--- config.mk ---
export PLATFORM = ihp-sg13g2
export DESIGN_NAME = vdp_cpu_port
export DESIGN_NICKNAME = d
export VERILOG_FILES = /design/src/rtl/vdp_pkg.sv /design/src/rtl/vdp_port_addr.sv /design/src/rtl/vdp_cpu_port.sv
export SDC_FILE = /design/constraint.sdc
export NUM_CORES = 1
export LEC_CHECK = 0
export ABC_AREA = 1
export BUFFER_PORTS_ARGS = -buffer_cell sg13g2_buf_2
export CAP_MARGIN = 0
export CORE_UTILIZATION = 47
export DETAILED_ROUTE_END_ITERATION = 16
export GPL_ROUTABILITY_DRIVEN = 0
export GPL_TIMING_DRIVEN = 0
export HOLD_SLACK_MARGIN = 0.06
export PLACE_DENSITY_LB_ADDON = 0.12
export SYNTH_ARGS = -nofsm -noshare
export SYNTH_HDL_FRONTEND = slang
export SYNTH_SLANG_ARGS = --single-unit
--- constraint.sdc ---
create_clock -name clk -period 1.4 [get_ports clk]
set_input_delay 0.35 -clock clk [delete_from_list [all_inputs] [get_ports clk]]
set_output_delay 0.35 -clock clk [all_outputs]
set_load 0.1 [all_outputs]
--- src/rtl/vdp_pkg.sv ---
// rtl/vdp_pkg.sv - shared state encodings and control codes for the VDP CPU port
package vdp_pkg;

    typedef enum logic [1:0] {
        IDLE    = 2'd0,
        PEND_WR = 2'd1,
        PEND_RD = 2'd2,
        RD_WAIT = 2'd3
    } vdp_state_e;

    localparam logic [1:0] CMD_RDSETUP = 2'b00;
    localparam logic [1:0] CMD_WRSETUP = 2'b01;
    localparam logic [1:0] CMD_REGWR   = 2'b10;

    // Any code with the top bit set is a register write
    function automatic logic is_regwr(input logic [1:0] code);
        return code[1] == CMD_REGWR[1];
    endfunction

endpackage

--- src/rtl/vdp_port_addr.sv ---
// rtl/vdp_port_addr.sv - VRAM pointer, latch byte and two-write toggle; register-write
// pulse decoded only when VDP_PORT_REGWR_EN is defined
module vdp_port_addr
    import vdp_pkg::*;
#(
    parameter int A = 14,
    parameter int D = 8
) (
    input  logic         clk,
    input  logic         reset,
    input  logic         ctl_wr,
    input  logic [D-1:0] din,
    input  logic         clr_toggle,
    input  logic         ptr_inc,
    output logic [A-1:0] ptr,
    output logic         cmd_rd,
    output logic         reg_we,
    output logic [2:0]   reg_idx,
    output logic [D-1:0] reg_val
);

    logic [A-1:0]   ptr_q, ptr_d;
    logic [D-1:0]   latch_q, latch_d;
    logic           toggle_q, toggle_d;
    logic [2*D-1:0] setup_word;
    logic [1:0]     code;
    logic           second;
    logic           reg_hit;
    logic           load;

    always_comb begin
        second     = ctl_wr && toggle_q;
        code       = din[7:6];
        setup_word = {din, latch_q};
`ifdef VDP_PORT_REGWR_EN
        reg_hit    = second && is_regwr(code);
`else
        reg_hit    = 1'b0;
`endif
        load       = second && !reg_hit;
        cmd_rd     = second && (code == CMD_RDSETUP);

        latch_d  = latch_q;
        toggle_d = toggle_q;
        ptr_d    = ptr_q;
        if (ctl_wr) begin
            toggle_d = !toggle_q;
            if (!toggle_q) latch_d = din;
        end else if (clr_toggle) begin
            toggle_d = 1'b0;
        end
        // A CPU pointer load wins over an increment from the access engine
        if (load) ptr_d = setup_word[A-1:0];
        else if (ptr_inc) ptr_d = ptr_q + A'(1);
    end

    always_ff @(posedge clk) begin
        if (reset) begin
            ptr_q    <= '0;
            latch_q  <= '0;
            toggle_q <= 1'b0;
        end else begin
            ptr_q    <= ptr_d;
            latch_q  <= latch_d;
            toggle_q <= toggle_d;
        end
    end

    assign ptr = ptr_q;

`ifdef VDP_PORT_REGWR_EN
    logic         reg_we_q, reg_we_d;
    logic [2:0]   reg_idx_q, reg_idx_d;
    logic [D-1:0] reg_val_q, reg_val_d;

    always_comb begin
        reg_we_d  = reg_hit;
        reg_idx_d = reg_hit ? din[2:0] : reg_idx_q;
        reg_val_d = reg_hit ? latch_q : reg_val_q;
    end

    always_ff @(posedge clk) begin
        if (reset) begin
            reg_we_q  <= 1'b0;
            reg_idx_q <= '0;
            reg_val_q <= '0;
        end else begin
            reg_we_q  <= reg_we_d;
            reg_idx_q <= reg_idx_d;
            reg_val_q <= reg_val_d;
        end
    end

    assign reg_we  = reg_we_q;
    assign reg_idx = reg_idx_q;
    assign reg_val = reg_val_q;
`else
    assign reg_we  = 1'b0;
    assign reg_idx = 3'b000;
    assign reg_val = '0;
`endif

endmodule

--- src/rtl/vdp_cpu_port.sv ---
// rtl/vdp_cpu_port.sv - CPU data/control port arbitrating VRAM against video fetches;
// register-write decode enabled by VDP_PORT_REGWR_EN
module vdp_cpu_port
    import vdp_pkg::*;
#(
    parameter int A = 14,
    parameter int D = 8
) (
    input  logic         clk,
    input  logic         reset,
    input  logic         cpu_sel,
    input  logic         cpu_rw,
    input  logic         cpu_mode,
    input  logic [D-1:0] cpu_din,
    output logic [D-1:0] cpu_dout,
    input  logic [D-1:0] status_in,
    output logic         busy,
    input  logic         vid_req,
    input  logic [A-1:0] vid_addr,
    output logic [D-1:0] vid_data,
    output logic         vid_valid,
    output logic [A-1:0] ram_addr,
    output logic [D-1:0] ram_din,
    output logic         ram_we,
    input  logic [D-1:0] ram_dout,
    output logic         reg_we,
    output logic [2:0]   reg_idx,
    output logic [D-1:0] reg_val
);

    vdp_state_e   state_q, state_d;
    logic [D-1:0] wbyte_q, wbyte_d;
    logic [D-1:0] rbuf_q, rbuf_d;
    logic [D-1:0] cpu_dout_q, cpu_dout_d;
    logic         overrun_q, overrun_d;
    logic         vid_valid_q, vid_valid_d;

    logic         ctl_wr, ctl_rd, dat_wr, dat_rd;
    logic         clr_toggle, ptr_inc, cmd_rd;
    logic [A-1:0] ptr;

    assign ctl_wr = cpu_sel &&  cpu_mode && !cpu_rw;
    assign ctl_rd = cpu_sel &&  cpu_mode &&  cpu_rw;
    assign dat_wr = cpu_sel && !cpu_mode && !cpu_rw;
    assign dat_rd = cpu_sel && !cpu_mode &&  cpu_rw;
    assign busy   = (state_q != IDLE);

    vdp_port_addr #(.A(A), .D(D)) u_addr (
        .clk        (clk),
        .reset      (reset),
        .ctl_wr     (ctl_wr),
        .din        (cpu_din),
        .clr_toggle (clr_toggle),
        .ptr_inc    (ptr_inc),
        .ptr        (ptr),
        .cmd_rd     (cmd_rd),
        .reg_we     (reg_we),
        .reg_idx    (reg_idx),
        .reg_val    (reg_val)
    );

    always_comb begin
        state_d     = state_q;
        wbyte_d     = wbyte_q;
        rbuf_d      = rbuf_q;
        cpu_dout_d  = cpu_dout_q;
        overrun_d   = overrun_q;
        vid_valid_d = vid_req;
        clr_toggle  = 1'b0;
        ptr_inc     = 1'b0;
        ram_addr    = '0;
        ram_din     = '0;
        ram_we      = 1'b0;

        case (state_q)
            IDLE: begin
                if (dat_wr) begin
                    wbyte_d = cpu_din;
                    state_d = PEND_WR;
                end else if (dat_rd) begin
                    cpu_dout_d = rbuf_q;
                    state_d    = PEND_RD;
                end else if (cmd_rd) begin
                    state_d = PEND_RD;
                end
            end
            PEND_WR: begin
                if (!vid_req) begin
                    ram_addr = ptr;
                    ram_din  = wbyte_q;
                    ram_we   = 1'b1;
                    ptr_inc  = 1'b1;
                    state_d  = IDLE;
                end
            end
            PEND_RD: begin
                if (!vid_req) begin
                    ram_addr = ptr;
                    state_d  = RD_WAIT;
                end
            end
            RD_WAIT: begin
                rbuf_d  = ram_dout;
                ptr_inc = 1'b1;
                state_d = IDLE;
            end
            default: state_d = IDLE;
        endcase

        // Data accesses are only clean when idle; control accesses always land
        if ((dat_wr || dat_rd) && !busy) clr_toggle = 1'b1;
        if ((dat_wr || dat_rd || cmd_rd) && busy) overrun_d = 1'b1;
        if (ctl_rd) begin
            cpu_dout_d = status_in | {{(D-1){1'b0}}, overrun_q};
            overrun_d  = 1'b0;
            clr_toggle = 1'b1;
        end

        if (vid_req) begin
            ram_addr = vid_addr;
            ram_din  = '0;
            ram_we   = 1'b0;
        end

        if (reset) begin
            ram_addr = '0;
            ram_din  = '0;
            ram_we   = 1'b0;
        end
    end

    always_ff @(posedge clk) begin
        if (reset) begin
            state_q     <= IDLE;
            wbyte_q     <= '0;
            rbuf_q      <= '0;
            cpu_dout_q  <= '0;
            overrun_q   <= 1'b0;
            vid_valid_q <= 1'b0;
        end else begin
            state_q     <= state_d;
            wbyte_q     <= wbyte_d;
            rbuf_q      <= rbuf_d;
            cpu_dout_q  <= cpu_dout_d;
            overrun_q   <= overrun_d;
            vid_valid_q <= vid_valid_d;
        end
    end

    assign cpu_dout  = cpu_dout_q;
    assign vid_valid = vid_valid_q;
    // VRAM read data arrives the cycle after the fetch address, alongside vid_valid
    assign vid_data  = vid_valid_q ? ram_dout : '0;

endmodule
# Word level (Yosys, flattened, before mapping)

Cells that the tools add are included.
W data, S select, Z words.

Add/sub/neg operators: 1
Equal/unequal tests: 7
Multiplexer cells: 28
Bitwise logic cells: 2
Reduce and logical (&&, ||, !) cells: 29

Operator list:

| operator                | number |
|---|---|
| $mux W14                | 5 |
| $mux W8                 | 8 |
| $add A14 B1 Y14 const B | 1 |
| $logic_and A1 B1 Y1     | 10 |
| $mux W2                 | 5 |
| $reduce_bool A2 Y1      | 5 |
| $mux W1                 | 8 |
| $or A8 B1 Y8            | 1 |
| $pmux W2 S4             | 1 |
| $ne A2 B2 Y1 const B    | 3 |
| $reduce_and A3 Y1       | 2 |
| $eq A2 B2 Y1 const B    | 2 |
| $logic_not A1 Y1        | 4 |
| $logic_not A2 Y1        | 2 |
| $ne A4 B4 Y1 const B    | 1 |
| $reduce_and A2 Y1       | 2 |
| $reduce_or A2 Y1        | 2 |
| $eq A2 B1 Y1 const B    | 1 |
| $logic_or A1 B1 Y1      | 2 |
| $pmux W1 S2             | 1 |
| $not A1 Y1              | 1 |

Flip-flop bits (word level): 51
Bits of input ports: 44
Output and inout bits: 53
Logic and storage cells: 76

# Depth between registers and ports, before layout

Depth in word-level cells: 9
Gate-level depth with buffers: 10
Mapped depth without buffers: 10

# Cells and area by module

Synthesis repeated with hierarchy kept, for this count alone.

Cell total of the unflattened synthesis: 419
Area, all modules: 5477.3 µm²

Modules (own cells, without submodules):

| module        | times used | cells an instance | area an instance (µm²) | sequential area each (µm²) |
|---|---|---|---|---|
| vdp_cpu_port  | 1          | 265               | 3216.9                 | 1371.7 |
| vdp_port_addr | 1          | 154               | 2260.4                 | 1126.7 |

# Least setup slack after synthesis

No wires, ideal clock.

Kind: input port to output port
Start: in vid_req
End: out ram_addr[10]
Arrival time: 1.439 ns
Data required time: 1.050 ns
Slack: -0.389 ns
Cell stages on the path: 5
Path buffers: 1
Path through: inv_1 -> nor2_1 -> inv_1 -> buf_1 -> o21ai_1

Longest elaborated chain between the ends: 2

RTL lines:

| item        | line                | RTL |
|---|---|---|
| from (decl) | vdp_cpu_port.sv:18  | `input logic vid_req,` |
| $mux W14    | vdp_cpu_port.sv:119 | `if (vid_req) begin` |
| $mux W14    | vdp_cpu_port.sv:125 | `if (reset) begin` |
| to (decl)   | vdp_cpu_port.sv:22  | `output logic [A-1:0] ram_addr,` |

No other way between the ends.

# Worst setup path after layout

Start: reg state_q[1]
End: out ram_addr[9]

Longest elaborated chain between the ends: 5
Elaborated cells between the ends (all ways): 6
Classes of those cells: eq/ne: 2; mux: 3; reduce/logical: 1

RTL lines:

| item                                                | line                | RTL |
|---|---|---|
| from (decl)                                         | vdp_cpu_port.sv:31  | `vdp_state_e state_q, state_d;` |
| from (signal assigned)                              | vdp_cpu_port.sv:141 | `state_q <= state_d;` |
| $eq A2 B2 Y1 / $eq A2 B1 Y1 (equally long branches) | vdp_cpu_port.sv:75  | `case (state_q)` |
| $reduce_or A2 Y1 (no line) *                        | n/a                 |  |
| $mux W14 *                                          | n/a                 |  |
| $mux W14 *                                          | vdp_cpu_port.sv:119 |  |
| $mux W14 *                                          | vdp_cpu_port.sv:125 |  |

Every way passes the cells marked *; elsewhere a longest branch is shown, timed or not.

==> metrics.yaml <==
synth:
  post_synth_num_cell_types: 23
  synth_area_sq_um: 5110
  post_synth.cell_area_avg_sq_um: 13.7
  ys_dominant_reg_cell: "dfrbpq_1"
  ys_seq_elements: 51
  synth.most_common_cell: "inv_1"
  netlist.area_leader.share_pct: 48.8
  syn-instance-count: 372
  yosysSeqAreaShare_pct: 48.8
  post_synth_most_frequent_cells: "inv_1, o21ai_1, a21oi_1, dfrbpq_1, nor2_1"
  post_synth_main_area_contributors: "dfrbpq_1, o21ai_1, a21oi_1"
  synth_warnings: 1
  synth_area_leader_cell: "dfrbpq_1"
routing:
  remaining_drc_errors: 0
  post_drt_via_cell_ratio: 5.07
  drt_pre_antenna_iters: 4
  routed-wl-metal3_mm: 5.20
  wire_per_inst_um: 21.0
  antenna_violating_nets_left: 0
  num_vias: 2855
  postRouteWirelength_mm: 11.8
  metal2Wirelength_mm: 6.34
  drt_iter0_drc: 138
  metal4_length_um: 283
grt:
  first_global_vias: 2910
  grt_antenna_before_repair: 0
  grt_overflow_total: 0
  grt_max_degree: 9
  grt_pass1_wl_mm: 18.5
  gr-usage-all-layers_pct: 8.46
floorplan:
  floorplan.initialDensity_pct: 48.3
  row_count: 27
  area_inside_the_core_boundary_sq_um: 10600
  die_span_y_um: 139
  io_pins: 97
  die_area_sq_um: 19400
  num_tap_cells: 0
  dieWidth_um: 139
worst_setup_path:
  cpMostUsedCell: "buf_8"
  critical_path.endpoint_type: "primary output"
  worstReg2RegStart: "u_addr.ptr[1]$_SDFFE_PP0P_"
  timing.reg2reg.setup_slack_ns: -0.02
  worst_ep_arrival_time_ns: 1.10
  critical_path_required_ns: 1.05
  critPathLaunch: "state_q[1]$_SDFFE_PP0P_"
  cpMaxStageDelayCell: "dfrbpq_2"
  slowest_delay_ns: 0.21
  worst-setup-path-type: "reg2out"
  startpoint_type: "flop"
  path_cells: "xor2_1, buf_2, buf_8, nand3_1, o21ai_1, buf_8"
  critical_path_peak_fanout: 8
sta:
  min_period_over_period_pct: 103
  setup-violations-final: 13
  timing_worst_slew_pin_value_ns: 0.250
  achievable-frequency_mhz: 691
  final_critical_path_setup_slack_ns: -0.0467
  max-slew-margin-rel_pct: 90.0
  grt_setup_unrepaired: "true"
  report.final.slew_viol_count: 0
  timing.final.crit_period_ns: 1.45
  hold_slack_ns: 0.290
  final.setup_skew_ns: 0.00395
  drv_fanout: 0
  hold_viol_final: 0
clock_network:
  cts_hold_buf: 0
  clock_tree.root_cell: "buf_4"
  clock-sinks: 51
  tritoncts.num_buffers: 9
  cts_buffer_depth: 2
  clkTransAtPathRegs_ns: 0.05
  cts_tree: "done"
  ctsHtreeMaxLevel: 3
  latest_clock_arrival_within_the_worst_skew_pair_ns: 0.23
power_and_ir_drop:
  worst_ir_drop_vdd_mv: 4.77
  power_density_nw_per_um2: 468
  p_leak_uw: 0.255
min_path:
  min_path_type: "reg2reg"
  worstHoldStart: "u_addr.latch_q[4]$_SDFFE_PP0P_"
finish:
  area_growth_syn_to_layout_pct: 40.8
  diodes: 0
  layout-drive-gt1-share_pct: 22.4
  final_cells: 563
  nFillCells: 545
  finalNetCount: 604
  final_util_pct: 68.1
place:
  numPlacedInstances: 534
  place.detailed.hpwl_mm: 9.38
  port_buffers: 84
flow_run:
  max_cap_viol_count: 0
run_status:
  violations_in_the_final_reports: "setup timing"
  status: "finished, violations left"
==> metrics by stage <==
| stage | setup TNS [ns] | area (sq um) | total power (uW) | worst slack (ns) |
|---|---|---|---|---|
| 2_1_floorplan | -3.32 | 5630 | 2560 | -0.266 |
| 3_3_place_gp | -2.43 | 6390 | 2700 | -0.141 |
| 3_5_place_dp | -4.47 | 6510 | 2730 | -0.259 |
| 4_1_cts | -0.228 | 7130 | 3370 | -0.0488 |
| 5_1_grt | -3.12 | 7200 | 3490 | -0.161 |
| 6_report | -0.226 | 7200 | 3370 | -0.0467 |
==> cell type report <==
cell class	count	area (sq um)	area share [%]
tie cells	63	457	6.35
repair buffers	116	1390	19.3
multi-input cells	223	2080	28.8
clock inverters	5	27.2	0.378
clock buffers	9	131	1.81
inverters	67	383	5.32
plain buffers	29	232	3.22
flip-flops and latches	51	2500	34.7
==> where the power goes <==
| part | switching (uW) | total, uW | internal [uW] |
|---|---|---|---|
| clock network | 329 | 577 | 248 |
| logic | 491 | 699 | 208 |
| registers | 26.0 | 2090 | 2070 |
| total | 846 | 3370 | 2520 |
==> critical path: cells and delay by family, from the launching register on <==
kind / cells / cell delay [ns]
xor gates and xnor gates: 1 / 0.13
and+or+nand+nor: 1 / 0.09
buffers and inverters: 3 / 0.35
AOI/OAI and AO/OA: 1 / 0.09
DFF: 1 / 0.21
==> cell usage in the layout, fill, tap and decap left out, types with 4 or more instances in the layout <==
master	count
buf_2	65
nand2_1	19
buf_1	51
nor3_1	5
buf_4	11
dfrbpq_1	49
xor2_1	4
a22oi_1	6
nor2_1	17
inv_1	70
tiehi	51
nor2_2	13
o21ai_1	61
nand3_1	20
tielo	12
a21oi_1	58
buf_8	27
==> cells by family (layout without fill, tap and decap cells) <==
| logic type | after synthesis | count (layout) | share of synthesized area [%] |
|---|---|---|---|
| AND/OR/NAND/NOR | 90 | 90 | 14.9 |
| XOR/XNOR | 7 | 7 | 1.99 |
| AO/OA/AOI/OAI | 126 | 126 | 22.7 |
| buffers and inverters | 96 | 226 | 11.3 |
| other | 2 | 63 | 0.284 |
| flip-flops | 51 | 51 | 48.8 |
==> flip-flops by register name, summed over array words and instances, names as in the netlist <==
register and count:
overrun_q 1, u_addr.latch_q 8, state_q 2, cpu_dout 8, u_addr.toggle_q 1, rbuf_q 8
vid_valid 1, u_addr.ptr 14, wbyte_q 8
==> layer usage <==
metal	global-route usage, %	share of wire, %
Metal2	22.0	54
Metal5	0	0
Metal3	13.0	44
Metal4	0	2.4
==> what timing repair did <==
action                                  CTS  global route
resized for setup                        59             7
pin swaps                                 4             3
endpoints found under the setup margin   28            33
setup buffers                            11             4
==> worst paths after layout <==
kind                                    end  cells past startpoint
max                             ram_addr[9]                      6
min          u_addr.latch_q[4]$_SDFFE_PP0P_                      2
max reg2reg     u_addr.ptr[13]$_SDFFE_PP0P_                     11
min reg2reg  u_addr.latch_q[4]$_SDFFE_PP0P_                      2
No activity file was read; power rests on OpenSTA's default activity.
